===== config.mk =====
export PLATFORM = ihp-sg13g2
export DESIGN_NAME = elevator_design
export DESIGN_NICKNAME = d
export VERILOG_FILES = /design/src/rtl/elevator_design.sv
export SDC_FILE = /design/constraint.sdc
export NUM_CORES = 1
export LEC_CHECK = 0
export BUFFER_PORTS_ARGS = -buffer_cell sg13g2_buf_2
export CAP_MARGIN = 15
export CORE_MARGIN = 30
export CORE_UTILIZATION = 29
export DETAILED_ROUTE_END_ITERATION = 8
export PLACE_DENSITY = 0.58
export SYNTH_ARGS = -nofsm -noshare
export SYNTH_HDL_FRONTEND = slang
export SYNTH_SLANG_ARGS = --single-unit

===== constraint.sdc =====
create_clock -name clock -period 4.1 [get_ports clock]
set_clock_uncertainty 0.15 [all_clocks]
set_input_delay 0.41 -clock clock [delete_from_list [all_inputs] [get_ports clock]]
set_output_delay 0.41 -clock clock [all_outputs]
set_load 0.1 [all_outputs]

===== src/rtl/elevator_design.sv =====
// SCAN elevator controller: latches one floor request per cycle, moves the car one
// floor per clock, holds the door on obstruction/overload and freezes on emergency.
module elevator_design #(
  parameter  int NUM_FLOORS  = 8,
  parameter  int DOOR_CYCLES = 2,
  localparam int FW          = $clog2(NUM_FLOORS),
  localparam int CW          = (DOOR_CYCLES > 1) ? $clog2(DOOR_CYCLES) : 1
) (
  input  logic                  clock,
  input  logic                  reset,
  input  logic [FW-1:0]         req_floor,
  input  logic                  emergency,
  input  logic                  over_weight,
  input  logic                  IR_sensor,
  output logic                  up,
  output logic                  down,
  output logic                  idle,
  output logic                  door,
  output logic [FW-1:0]         max_request,
  output logic [FW-1:0]         min_request,
  output logic                  emergency_stop,
  output logic [FW-1:0]         current_floor,
  output logic [NUM_FLOORS-1:0] requests
);

  typedef enum logic [2:0] {
    S_IDLE,
    S_MOVE_UP,
    S_MOVE_DOWN,
    S_DOOR_OPEN,
    S_EMERGENCY
  } state_e;

  state_e                  state_q, state_d;
  logic [FW-1:0]           floor_q, floor_d;
  logic [NUM_FLOORS-1:0]   req_q, req_d;
  logic                    dir_up_q, dir_up_d;
  logic [CW-1:0]           cnt_q, cnt_d;
  logic                    up_q, down_q, idle_q, door_q, estop_q;

  logic [FW-1:0]           max_req, min_req;
  logic [NUM_FLOORS-1:0]   set_vec, clr_vec;
  logic                    at_floor_req, served, pending, above, below;

  // Highest and lowest pending floor; both read 0 when nothing is pending.
  always_comb begin
    max_req = '0;
    min_req = '0;
    for (int i = 0; i < NUM_FLOORS; i++) begin
      if (req_q[i]) max_req = FW'(i);
    end
    for (int i = NUM_FLOORS - 1; i >= 0; i--) begin
      if (req_q[i]) min_req = FW'(i);
    end
  end

  // NOTE: every signal written here gets a default first so no latch is inferred.
  always_comb begin
    state_d      = state_q;
    floor_d      = floor_q;
    dir_up_d     = dir_up_q;
    cnt_d        = cnt_q;
    set_vec      = '0;
    clr_vec      = '0;
    at_floor_req = (req_floor == floor_q);
    served       = at_floor_req && (state_q == S_IDLE || state_q == S_DOOR_OPEN);
    pending      = |req_q;
    above        = pending && (max_req > floor_q);
    below        = pending && (min_req < floor_q);

    if (!served) set_vec[req_floor] = 1'b1;

    if (emergency) begin
      state_d = S_EMERGENCY;
    end else begin
      case (state_q)
        S_IDLE: begin
          if (at_floor_req) begin
            state_d = S_DOOR_OPEN;
            cnt_d   = '0;
          end else if (above) begin
            state_d  = S_MOVE_UP;
            dir_up_d = 1'b1;
          end else if (below) begin
            state_d  = S_MOVE_DOWN;
            dir_up_d = 1'b0;
          end else if (pending) begin
            // Only the current floor is pending (latched during an emergency): serve it.
            clr_vec[floor_q] = 1'b1;
            state_d          = S_DOOR_OPEN;
            cnt_d            = '0;
          end
        end

        S_MOVE_UP: begin
          if (req_q[floor_q]) begin
            clr_vec[floor_q] = 1'b1;
            state_d          = S_DOOR_OPEN;
            cnt_d            = '0;
          end else if (above) begin
            floor_d = floor_q + 1'b1;
          end else begin
            state_d = S_IDLE;
          end
        end

        S_MOVE_DOWN: begin
          if (req_q[floor_q]) begin
            clr_vec[floor_q] = 1'b1;
            state_d          = S_DOOR_OPEN;
            cnt_d            = '0;
          end else if (below) begin
            floor_d = floor_q - 1'b1;
          end else begin
            state_d = S_IDLE;
          end
        end

        S_DOOR_OPEN: begin
          if (over_weight || IR_sensor) begin
            cnt_d = '0;
          end else if (cnt_q == CW'(DOOR_CYCLES - 1)) begin
            // Keep sweeping in the current direction before reversing.
            if (dir_up_q && above) begin
              state_d = S_MOVE_UP;
            end else if (below) begin
              state_d  = S_MOVE_DOWN;
              dir_up_d = 1'b0;
            end else if (above) begin
              state_d  = S_MOVE_UP;
              dir_up_d = 1'b1;
            end else begin
              state_d = S_IDLE;
            end
          end else begin
            cnt_d = cnt_q + 1'b1;
          end
        end

        S_EMERGENCY: state_d = S_IDLE;

        default: state_d = S_IDLE;
      endcase
    end

    // A clear of a served floor beats a simultaneous re-request of that floor.
    req_d = (req_q | set_vec) & ~clr_vec;
  end

  // NOTE: sequential state uses non-blocking assignments so all registers update together.
  always_ff @(posedge clock) begin
    if (reset) begin
      state_q  <= S_IDLE;
      floor_q  <= '0;
      req_q    <= '0;
      dir_up_q <= 1'b1;
      cnt_q    <= '0;
      up_q     <= 1'b0;
      down_q   <= 1'b0;
      idle_q   <= 1'b1;
      door_q   <= 1'b0;
      estop_q  <= 1'b0;
    end else begin
      state_q  <= state_d;
      floor_q  <= floor_d;
      req_q    <= req_d;
      dir_up_q <= dir_up_d;
      cnt_q    <= cnt_d;
      up_q     <= (state_d == S_MOVE_UP);
      down_q   <= (state_d == S_MOVE_DOWN);
      idle_q   <= (state_d == S_IDLE);
      door_q   <= (state_d == S_DOOR_OPEN) || (state_d == S_EMERGENCY);
      estop_q  <= (state_d == S_EMERGENCY);
    end
  end

  assign up             = up_q;
  assign down           = down_q;
  assign idle           = idle_q;
  assign door           = door_q;
  assign emergency_stop = estop_q;
  assign current_floor  = floor_q;
  assign requests       = req_q;
  assign max_request    = max_req;
  assign min_request    = min_req;

endmodule


==> Word level (Yosys, flattened, before mapping) <==
Cells that the tools add are included.
{ "word_totals": {"regBits": 21, "input_bits": 8, "output_inout_bits": 22} }
{ "op_classes": {"n_addsub": 3, "magnitude_cmp": 6, "eq_ne": 22, "n_mux": 66, "n_bitwise": 4, "reduce_logical": 19} }
{ "ops": {"columns": ["op", "n"], "rows": [
  ["2-to-1 mux 3 bit", 29],
  ["2-to-1 mux 8 bit", 7],
  ["2-to-1 mux 1 bit", 20],
  ["!= test 2 bit, second input constant", 8],
  ["one-hot mux 8 bit (2 select lines)", 1],
  ["!= test 3 bit, second input constant", 5],
  ["== test 3 x 2 -> 1 bit, second input constant", 4],
  ["one-hot mux 3 bit (4 select lines)", 1],
  ["AND reduction 6 bit", 2],
  ["bitwise AND 8 bit", 1],
  ["less-than comparator 3 x 4 -> 1 bit, second input constant", 2],
  ["inverter 8 bit", 1],
  ["OR 8 bit", 1],
  ["AND reduction 8 bit", 1],
  ["OR reduction 8 bit", 1],
  ["demux 1 bit (select 3 bit)", 2],
  ["== test 3 x 1 -> 1 bit, second input constant", 2],
  ["greater-or-equal comparator 3 x 1 -> 1 bit, second input constant", 2],
  ["logical AND 1 bit", 6],
  ["logical NOT 3 bit", 2],
  ["one-hot mux 3 bit (2 select lines)", 1],
  ["2-to-1 mux 2 bit", 2],
  ["nonzero test 2 bit", 2],
  ["adder 3 x 1 -> 3 bit, second input constant", 1],
  ["other kinds (14)", 16]
]} }

==> Logic depth before layout (Yosys ltp) <==
Gate-level depths: netlist (run 1).
{ "depth": {"depth_word": 18, "mapped_depth": 10, "ltp_nobuf": 8} }

==> Worst setup path after synthesis (run 1) <==
OpenSTA, ideal clock, no wires.
{ "synth_timing": {"path_type": "register to register", "startpoint": "register req_q[2], in the netlist requests[2]", "endpoint": "register req_q[1], in the netlist requests[1]", "setup_ns": 0.137, "t_arrival_ns": 2.104, "setup_slack_ns": 1.710, "path_stages_with_launch": 9, "path_buffers": 0, "cell_sequence": "dfrbpq_1 nor2_1 nand3_1 nor2_1 nand2_1 nand3_1 a21oi_1 nor3_1 a221oi_1"} }
{ "synth_via": {"elab_cells_between_ends": 25, "classes_between": "order compare (2); mux (18); bitwise (2); reduce/logical (3)"} }
{ "synth_lines": {"columns": ["element", "line_no", "text"], "rows": [
  ["from (decl)", "36", "logic [NUM_FLOORS-1:0] req_q, req_d;"],
  ["from (signal assigned)", "166", "req_q <= req_d;"],
  ["2-to-1 mux 3 bit (3 in series)", "53", "if (req_q[i]) min_req = FW'(i);"],
  ["named net min_request[2]", "20", "output logic [FW-1:0] min_request,"],
  ["less-than comparator 3 bit", "69", "below = pending && (min_req < floor_q);"],
  ["logical AND 1 bit", "69", null],
  ["2-to-1 mux 8 bit", "84", "end else if (below) begin"],
  ["2-to-1 mux 8 bit", "81", "end else if (above) begin"],
  ["2-to-1 mux 8 bit", "78", "if (at_floor_req) begin"],
  ["one-hot mux 8 bit (2 select lines)", "76", "case (state_q)"],
  ["2-to-1 mux 8 bit", "73", "if (emergency) begin"],
  ["inverter 8 bit", "147", "req_d = (req_q | set_vec) & ~clr_vec;"],
  ["bitwise AND 8 bit", "147", null]
]} }
The timed path passes the listed nets, and every way through them passes these cells. The select of a mux whose other input is x is not followed.
A chain may end at the register's enable or synchronous reset.

==> Final worst setup path (run 1) <==
{ "layout_timing": {"startpoint": "register floor_q[1], in the netlist current_floor[1]", "endpoint": "register floor_q[2], in the netlist current_floor[2]"} }
{ "layout_via": {"elab_chain_len": 4, "elab_cells_between_ends": 18, "classes_between": "add/sub (2); order compare (2); eq/ne (4); mux (7); reduce/logical (3)"} }
{ "layout_lines": {"columns": ["element", "line_no", "text"], "rows": [
  ["from (decl)", "35", "logic [FW-1:0] floor_q, floor_d;"],
  ["from (signal assigned)", "165", "floor_q <= floor_d;"],
  ["subtractor 3 x 1 -> 3 bit, or another cell as far along", "113", "floor_d = floor_q - 1'b1;"],
  ["2-to-1 mux 3 bit, or another cell as far along", "112", "end else if (below) begin"],
  ["2-to-1 mux 3 bit, or another cell as far along", "108", "if (req_q[floor_q]) begin"],
  ["one-hot mux 3 bit (2 select lines) or AND reduction 6 bit (tied branches)", null, null]
]} }
Parallel ways exist; a longest one is shown, timed or not. The select of a mux whose other input is x is not followed.

==> results of run 1 <==
how the worst max path moves through the flow:
| stage | start | end | slack (ns) | depth (start not counted) |
|---|---|---|---|---|
| final | current_floor[1]$_SDFFE_PP0P_ | current_floor[2]$_SDFFE_PP0P_ | 1.87 | 10 |
| after global routing | current_floor[1]$_SDFFE_PP0P_ | current_floor[2]$_SDFFE_PP0P_ | 1.61 | 10 |
| after CTS | current_floor[1]$_SDFFE_PP0P_ | current_floor[2]$_SDFFE_PP0P_ | 1.86 | 10 |
| after detailed placement | current_floor[1]$_SDFFE_PP0P_ | current_floor[2]$_SDFFE_PP0P_ | 1.88 | 10 |
| after global placement | current_floor[1]$_SDFFE_PP0P_ | current_floor[2]$_SDFFE_PP0P_ | 1.97 | 10 |
| after floorplan | requests[2]$_SDFF_PP0_ | requests[1]$_SDFF_PP0_ | 1.71 | 8 |
cells by family (layout without fill, tap and decap cells):
group | count (synthesis) | after routing
flip-flops | 20 | 20
AND/OR/NAND/NOR | 101 | 101
XOR/XNOR | 6 | 6
AO/OA/AOI/OAI | 59 | 59
other | 1 | 20
multiplexers | 4 | 4
buffers and inverters | 24 | 60
per-stage QoR:
stage | std cells | util [%] | cell area, um2
finish | 270 | 33.8 | 3300
global route | 270 | 33.8 | 3300
CTS | 270 | 33.8 | 3300
detailed placement | 265 | 33.0 | 3230
global placement | 265 | 33.0 | 3230
floorplan | 234 | - | 3030
cell usage after synthesis, types with 4 or more instances:
library cell / number
sg13g2_a21oi_1: 25
sg13g2_nor2_1: 25
sg13g2_dfrbpq_1: 20
sg13g2_inv_1: 16
sg13g2_o21ai_1: 14
sg13g2_nand2_1: 12
sg13g2_nor3_1: 11
sg13g2_nand2b_1: 10
sg13g2_a221oi_1: 9
sg13g2_nand3_1: 9
sg13g2_a21o_1: 7
sg13g2_nor2b_1: 7
sg13g2_or2_1: 6
sg13g2_nor4_1: 5
sg13g2_a22oi_1: 4
sg13g2_and2_1: 4
sg13g2_or3_1: 4
sg13g2_xor2_1: 4
per-layer routing:
| layer | track usage, % | share of wire (%) | up-vias |
|---|---|---|---|
| Metal4 | 0 | 1.4 | 0 |
| Metal3 | 6.05 | 45 | 26 |
| Metal2 | 8.24 | 53 | 718 |
| Metal5 | 0 | 0 | - |
| Metal1 | - | - | 872 |
final cells by class:
type / count / area [um2] / share of cell area (%)
Sequential cell: 20 / 980 / 29.7
Clock buffer: 5 / 72.6 / 2.20
Tie cell: 20 / 145 / 4.40
Multi-Input combinational cell: 170 / 1680 / 50.9
Timing Repair Buffer: 39 / 336 / 10.2
Inverter: 16 / 87.1 / 2.64
registers in the layout, indices dropped and copies added, names as in the netlist:
name	flops
requests	8
current_floor	3
state_q	3
cnt_q	1
dir_up_q	1
door	1
down	1
idle	1
up	1
power by group through the flow:
| stage | clock network [uW] | logic [uW] | registers, uW |
|---|---|---|---|
| after floorplan | 0 | 117 | 320 |
| after global placement | 0 | 185 | 289 |
| after detailed placement | 0 | 186 | 289 |
| after CTS | 91.5 | 186 | 286 |
| after global routing | 97.9 | 199 | 287 |
| final | 87.0 | 184 | 286 |
critical path: cells and delay by family (launching register included):
family,cells,cell delay [ns]
simple gates,3,0.38
compound gates,4,0.87
buf+inv,3,0.48
flops,1,0.22
==> flow_summary.ini, run 1 <==
[status]
run_status = finished, final reports clean

[clock_tree]
clock_tree.root_cell = sg13g2_buf_4
cts_setup_buffers = 0
cts_buffers = 5
cts_htree_levels = 2
cts.path.max_buffers = 2
tritoncts = built
clkTransAtPathRegs_ns = 0.04
hold_buffers = 0
clock_latency_ns = 0.19
numClockSinks = 20
cts_resized = 0

[global_route]
grt_usage_pct = 3.52
first_pass_grt_wire_length_mm = 10.2
via_count_of_the_first_global_routing_pass = 1608
overflow = 0
largest_net_degree_at_the_start_of_global_routing = 9
initial_antenna_violation_count = 0

[sta]
timing.final.hold_violations = 0
tightestPinTransition_ns = 0.410
crit_path_setup_slack_layout_ns = 1.87
final_max_slew_violation_count = 0
hold_ws_ns = 0.192
fanout_violations = 0
rel_slew_slack_pct = 83.6
grt_setup_unrepaired = false
achievable-frequency_mhz = 449
period_needed_ns = 2.23
accumulated_negative_setup_slack_ns = 0
final.period_utilization_pct = 54.4
finalSetupViolCount = 0

[routing]
drt.antenna.violating_nets = 0
drt_iter0_markers = 67
wl_metal4_um = 95
dr_wl_metal3_mm = 3.08
detail_route.first_pass.iterations = 4
metal2_length_mm = 3.60
drc = 0
num_vias = 1616
wire_per_inst_um = 25.1
overall_routed_net_length_mm = 6.77
post_drt_via_cell_ratio = 5.99

[setup_path]
timing.critical_path.fanout_max = 8
r2r_setup_slack_ns = 1.87
critical_path_class = reg -> reg
reg2reg_depth = 10
worstPathCellList = buf_1 > buf_1 > nor3_1 > nor3_1 > a221oi_1 > buf_1 > nand4_1 > a221oi_1 > a21o_1 > a21oi_1
worstReg2RegStart = current_floor[1]$_SDFFE_PP0P_
end_kind = flip-flop
worst_path_max_stage_delay_ns = 0.32
worst_setup_path_start_kind = flip-flop
cp_slowest_cell = sg13g2_a221oi_1
worst-endpoint-required_ns = 4.02
critical_path_arrival_ns = 2.14
timing.critical_path.mode_cell = sg13g2_buf_1
rr_endpoint = current_floor[2]$_SDFFE_PP0P_

[synthesis]
yosys.area_share.simple_pct = 31.1
synth_comb_area_leader = simple AND/OR/NAND/NOR gates
synth-compound-area-share_pct = 21.3
yosys-mux-area-fraction_pct = 2.57
synth_largest_area_cell = sg13g2_dfrbpq_1
synthesis.area_mm2 = 0.00289
synth_cells = 215
synth_seq_cells = 20
synthesis.area_per_instance_um2 = 13.4
synth-warning-count = 1
xor_xnor_cell_area_share_of_the_yosys_netlist_pct = 3.01
postSynth.topFlopCell = sg13g2_dfrbpq_1
netlist_top_cells_area = sg13g2_dfrbpq_1 34%, sg13g2_a21oi_1 7.8%, sg13g2_nor2_1 6.3%
ys_types = 31
synth_seq_area_share_pct = 33.9
synth_top_cell_area_share_pct = 33.9

[finish]
fillCellCount = 668
n_antenna_cell = 0
area_overhead_of_the_layout_relative_to_synthesis_pct = 14.1
final_common_cell = sg13g2_buf_2
drive_gt1_share_pct = 13.3
design.final.nets = 280
final_cell_mix = 29 x sg13g2_buf_2, 25 x sg13g2_nor2_1, 25 x sg13g2_a21oi_1

[power_and_ir_drop]
intPower_uw = 371
share_of_power_burned_in_combinational_logic_pct = 33.1
worst_ir_drop_vdd_mv = 1.12
p_seq_share_pct = 51.3
p_total_uw = 558
clkPwrFrac_pct = 15.6
power.static_leakage_uw = 0.411
net_switching_power_uw = 186
power_per_cell_area_mw_per_mm2 = 169
power_switching_share_pct = 33.3

[die]
floorplan.die_area_mm2 = 0.0255
die_h_um = 160
nWellTaps = 0
placementRows = 26
floorplan.io_pins = 30
initial_core_util_pct = 29.6
dieWidth_um = 160
core-area_mm2 = 0.00977

[min_path]
hold_path_end = cnt_q$_SDFFE_PP0P_
min_path_type = reg -> reg
hp-start = cnt_q$_SDFFE_PP0P_
min_delay_path_depth = 2

[run]
drv_cap = 0

[placement]
detailed_place_hpwl_mm = 5.60
gpl.final_weighted_congestion = 0.513
buffer_ports.inserted = 29
dpl_worst_slack_ns = 1.88
Note: power is estimated with default switching activity, not from simulation.
==> run 2: changes to the inputs <==
ABC_AREA = 1   (was default)
PLACE_DENSITY = 0.6   (was 0.58)
clock period = 1.9 ns   (was 4.1 ns; I/O delays follow)
==> flow_summary.ini, run 2 <==
[power_and_ir_drop]
power.static_leakage_uw = 0.406
power_per_cell_area_mw_per_mm2 = 348
worst_ir_drop_vdd_mv = 3.13
p_total_uw = 1180

[finish]
final_common_cell = sg13g2_nand2_1
n_antenna_cell = 0
largest_register_ffs = 8
area_overhead_of_the_layout_relative_to_synthesis_pct = 15.7
design.final.nets = 316
drive_gt1_share_pct = 22.7
final_cell_mix = 62 x sg13g2_nand2_1, 30 x sg13g2_inv_1, 29 x sg13g2_buf_2
finished_layout_cell_area_mm2 = 0.00340

[synthesis]
synth_seq_cells = 20
synthesis.area_mm2 = 0.00294
synth_largest_area_cell = sg13g2_dfrbpq_1
yosys.area_share.simple_pct = 43.2
most_numerous_cell_in_the_yosys_netlist = sg13g2_nand2_1
xor_xnor_cell_area_share_of_the_yosys_netlist_pct = 2.47
synth_comb_area_leader = simple AND/OR/NAND/NOR gates
ys_types = 24
synth-compound-area-share_pct = 10.3
synth.top_cells.by_count = 63 x sg13g2_nand2_1, 30 x sg13g2_inv_1, 26 x sg13g2_nor2_1
synth_top_cell_area_share_pct = 33.4
synth_cells = 253
synth-warning-count = 1
synthesis.area_per_instance_um2 = 11.6
netlist_top_cells_area = sg13g2_dfrbpq_1 33%, sg13g2_nand2_1 16%, sg13g2_a21oi_1 7.7%
postSynth.topFlopCell = sg13g2_dfrbpq_1
yosys-mux-area-fraction_pct = 0
synth_seq_area_share_pct = 33.4

[sta]
achievable-frequency_mhz = 579
accumulated_negative_setup_slack_ns = 0
tightestPinTransition_ns = 0.308
final_max_slew_violation_count = 0
finalSetupViolCount = 0
period_needed_ns = 1.73
grt_setup_unrepaired = false
timing.final.hold_violations = 0
final.period_utilization_pct = 90.9
fanout_violations = 0
rel_slew_slack_pct = 87.7

[routing]
dr_wl_metal3_mm = 2.75
detail_route.first_pass.iterations = 4
metal2_length_mm = 3.63
post_drt_via_cell_ratio = 5.32
drc = 0
topRoutingLayerUsed = Metal4
drt.antenna.violating_nets = 0
num_vias = 1645
wl_metal4_um = 68
wire_per_inst_um = 20.9
drt_iter0_markers = 66
overall_routed_net_length_mm = 6.44

[global_route]
largest_net_degree_at_the_start_of_global_routing = 9
via_count_of_the_first_global_routing_pass = 1742
first_pass_grt_wire_length_mm = 10.5
grt_usage_pct = 3.54
initial_antenna_violation_count = 0
overflow = 0

[setup_path]
cp_slowest_cell = sg13g2_dfrbpq_1
worstPathCellList = buf_1 > nor3_1 > and2_1 > nor4_1 > nand2_1 > inv_2 > nor2_2 > inv_2 > nand2_1 > a21oi_1 > nand2_2 > nor2_1 > nand2_1 > nand2_1
reg2reg_depth = 14
critical_path_class = reg -> reg
end_kind = flip-flop
timing.critical_path.mode_cell = sg13g2_nand2_1
cp.buffers_inverters = 3
r2r_setup_slack_ns = 0.17
worstReg2RegStart = current_floor[2]$_SDFFE_PP0P_
critical_path_arrival_ns = 1.65
worst-endpoint-required_ns = 1.82
worst_setup_path_start_kind = flip-flop
timing.critical_path.fanout_max = 7
timing.critical_path.max_delay_family = simple AND/OR/NAND/NOR gates
worst_path_max_stage_delay_ns = 0.27
rr_endpoint = idle$_SDFF_PP1_

[die]
floorplan.io_pins = 30
floorplan.die_area_mm2 = 0.0258
core-area_mm2 = 0.00986
die_h_um = 161
dieWidth_um = 161
nWellTaps = 0
initial_core_util_pct = 29.8
placementRows = 26

[clock_tree]
clkTransAtPathRegs_ns = 0.04
clock_latency_ns = 0.19
numClockSinks = 20
cts_setup_buffers = 0
cts.path.max_buffers = 2
clock_tree.root_cell = sg13g2_buf_4
cts_buffers = 5
hold_buffers = 0
tritoncts = built
cts_resized = 0
cts_htree_levels = 2

[min_path]
min_delay_path_depth = 2
min_path_type = in -> reg
hold_path_end = current_floor[2]$_SDFFE_PP0P_
hp-start = reset

[placement]
detailed_place_hpwl_mm = 5.43
gpl.final_weighted_congestion = 0.494
buffer_ports.inserted = 29
placedInstanceArea_mm2 = 0.00330

[run]
drv_cap = 0

[status]
run_status = finished, final reports clean
-- run 2: final cells by class --
cell class	count	area (um2)
repair buffers	33	292
tie cells	20	145
multi-input cells	189	1650
inverters	39	229
clock buffers	8	94.3
fillers	703	6460
flip-flops and latches	20	987
-- run 2: through the flow --
step	std cells	utilization (%)	hold slack [ns]	setup WS, ns
2_1_floorplan	272	-	0.104	-0.478
3_5_place_dp	301	33.5	0.160	0.226
6_report	309	34.4	0.0419	0.172
4_1_cts	309	34.4	0.0450	0.204
3_3_place_gp	301	33.5	0.150	0.218
5_1_grt	309	34.4	0.0450	0.0749
-- run 2: metal layers --
metal,global-route usage [%],vias up
Metal1,-,901
Metal2,9.26,726
Metal3,5.33,18
Metal4,0,0
Metal5,0,-
-- run 2: how the worst max path moves through the flow --
stage                             endpoint                           from  cells after the start
floorplan           requests[3]$_SDFF_PP0_         requests[5]$_SDFF_PP0_                     13
global placement           idle$_SDFF_PP1_  current_floor[0]$_SDFFE_PP0P_                     14
detailed placement         idle$_SDFF_PP1_  current_floor[2]$_SDFFE_PP0P_                     14
CTS                        idle$_SDFF_PP1_  current_floor[2]$_SDFFE_PP0P_                     14
global route               idle$_SDFF_PP1_  current_floor[2]$_SDFFE_PP0P_                     14
finish                     idle$_SDFF_PP1_  current_floor[2]$_SDFFE_PP0P_                     14
-- run 2: cells by family (layout without fill, tap and decap cells) --
logic type	count (synthesis)	after routing
other cells	1	20
xor+xnor	5	5
flops	20	20
compound gates	33	33
simple gates	151	151
buf+inv	43	80
-- run 2: where the power goes --
group,internal [uW],switching (uW)
clock network,114,98.7
registers,598,13.6
logic,84.4,272
==> run 3: changes to the inputs <==
CTS_BUF_LIST = sg13g2_buf_16   (was default)
==> flow_summary.ini, run 3 (synthesis gave the netlist of run 2 again) <==
[clock_tree]
clkTransAtPathRegs_ns = 0.02
clock_tree.root_cell = sg13g2_buf_16
cts.path.max_buffers = 2
cts_htree_levels = 2
cts_buffers = 5
cts_resized = 0
cts_setup_buffers = 0
tritoncts = built
numClockSinks = 20
hold_buffers = 0
clock_latency_ns = 0.13

[setup_path]
worstPathCellList = buf_1 > nor3_1 > and2_1 > nor4_1 > nand2_1 > inv_2 > nor2_2 > inv_2 > nand2_1 > a21oi_1 > nand2_2 > nor2_1 > nand2_1 > nand2_1
cp_slowest_cell = sg13g2_dfrbpq_1
critical_path_arrival_ns = 1.58
timing.critical_path.fanout_max = 7
worstReg2RegStart = current_floor[2]$_SDFFE_PP0P_
worst_path_max_stage_delay_ns = 0.26
r2r_setup_slack_ns = 0.18
end_kind = flip-flop
timing.critical_path.mode_cell = sg13g2_nand2_1
rr_endpoint = idle$_SDFF_PP1_
crit_start = current_floor[2]$_SDFFE_PP0P_
worst-endpoint-required_ns = 1.76
reg2reg_depth = 14
critical_path_class = reg -> reg
worst_setup_path_start_kind = flip-flop

[routing]
metal2_length_mm = 3.67
wire_per_inst_um = 20.9
num_vias = 1622
dr_wl_metal3_mm = 2.74
wl_metal4_um = 51
post_drt_via_cell_ratio = 5.25
topRoutingLayerUsed = Metal4
detail_route.first_pass.iterations = 4
drt.antenna.violating_nets = 0
overall_routed_net_length_mm = 6.46
drt_iter0_markers = 75
drc = 0

[sta]
grt_setup_unrepaired = false
period_needed_ns = 1.72
rel_slew_slack_pct = 87.8
final_max_slew_violation_count = 0
final.period_utilization_pct = 90.3
achievable-frequency_mhz = 583
accumulated_negative_setup_slack_ns = 0
fanout_violations = 0
hold_ws_ns = 0.102
finalSetupViolCount = 0
tightestPinTransition_ns = 0.305
timing.final.hold_violations = 0

[finish]
final_common_cell = sg13g2_nand2_1
design.final.nets = 316
n_antenna_cell = 0
sequential_cell_area_um2 = 987
final_cell_mix = 62 x sg13g2_nand2_1, 33 x sg13g2_inv_1, 29 x sg13g2_buf_2
finished_layout_cell_area_mm2 = 0.00355
largest_register_ffs = 8
multiInputGateArea_mm2 = 0.00165
drive_gt1_share_pct = 22.7
area_overhead_of_the_layout_relative_to_synthesis_pct = 20.8
final-instance-count-excl-fill = 309
fillCellCount = 690

[placement]
gpl.final_weighted_congestion = 0.494
placedInstanceArea_mm2 = 0.00330
detailed_place_hpwl_mm = 5.43
buffer_ports.inserted = 29
placed_cells_incl_taps = 301

[die]
placementRows = 26
die_h_um = 161
dieWidth_um = 161
nWellTaps = 0
floorplan.io_pins = 30
initial_core_util_pct = 29.8
floorplan.die_area_mm2 = 0.0258
core-area_mm2 = 0.00986

[run]
drv_cap = 0

[global_route]
via_count_of_the_first_global_routing_pass = 1742
largest_net_degree_at_the_start_of_global_routing = 9
initial_antenna_violation_count = 0
grt_usage_pct = 3.58
overflow = 0
first_pass_grt_wire_length_mm = 10.5

[power_and_ir_drop]
power_per_cell_area_mw_per_mm2 = 423
power.static_leakage_uw = 0.402
p_total_uw = 1500
worst_ir_drop_vdd_mv = 4.86

[min_path]
hp-start = reset
min_path_type = in -> reg
min_delay_path_depth = 2
hold_path_end = current_floor[2]$_SDFFE_PP0P_

[status]
run_status = finished, final reports clean
run 3: cell types whose count changed in the layout (fill, tap and decap cells not counted), sizes merged:
cell  change
buf       -3
inv       +3
run 3: worst max-delay path: cells and delay by family, from the launching register on:
family          cells  cell delay, ns
buf+inv             3            0.27
flops               1            0.26
simple gates       10            0.78
compound gates      1            0.14
run 3: cell type report:
type                       count  area share [%]
multi-input combinational    189            46.5
sequential                    20            27.8
timing repair buffer          33            8.24
inverter                      39            6.45
clock buffer                   5            6.40
tie                           20            4.09
clock inverter                 3           0.461
run 3: report_power, final:
group          internal (uW)  switching [uW]
registers                601            13.5
clock network            387             141
logic                   84.4             272
run 3: how the worst max path moves through the flow:
stage	endpoint	slack [ns]	depth (start not counted)
floorplan	requests[3]$_SDFF_PP0_	-0.48	13
global placement	idle$_SDFF_PP1_	0.22	14
detailed placement	idle$_SDFF_PP1_	0.23	14
CTS	idle$_SDFF_PP1_	0.21	14
global route	idle$_SDFF_PP1_	0.09	14
finish	idle$_SDFF_PP1_	0.18	14
run 3: through the flow:
stage               utilization (%)  worst slack (ns)
finish                         36.0             0.185
detailed placement             33.5             0.226
global placement               33.5             0.218
CTS                            36.0             0.213
floorplan                         -            -0.478
global route                   36.0            0.0853
run 3: metal layers:
| layer | GRT usage [%] | vias to the layer above |
|---|---|---|
| Metal1 | - | 904 |
| Metal2 | 9.41 | 708 |
| Metal3 | 5.37 | 10 |
| Metal4 | 0 | 0 |
| Metal5 | 0 | - |
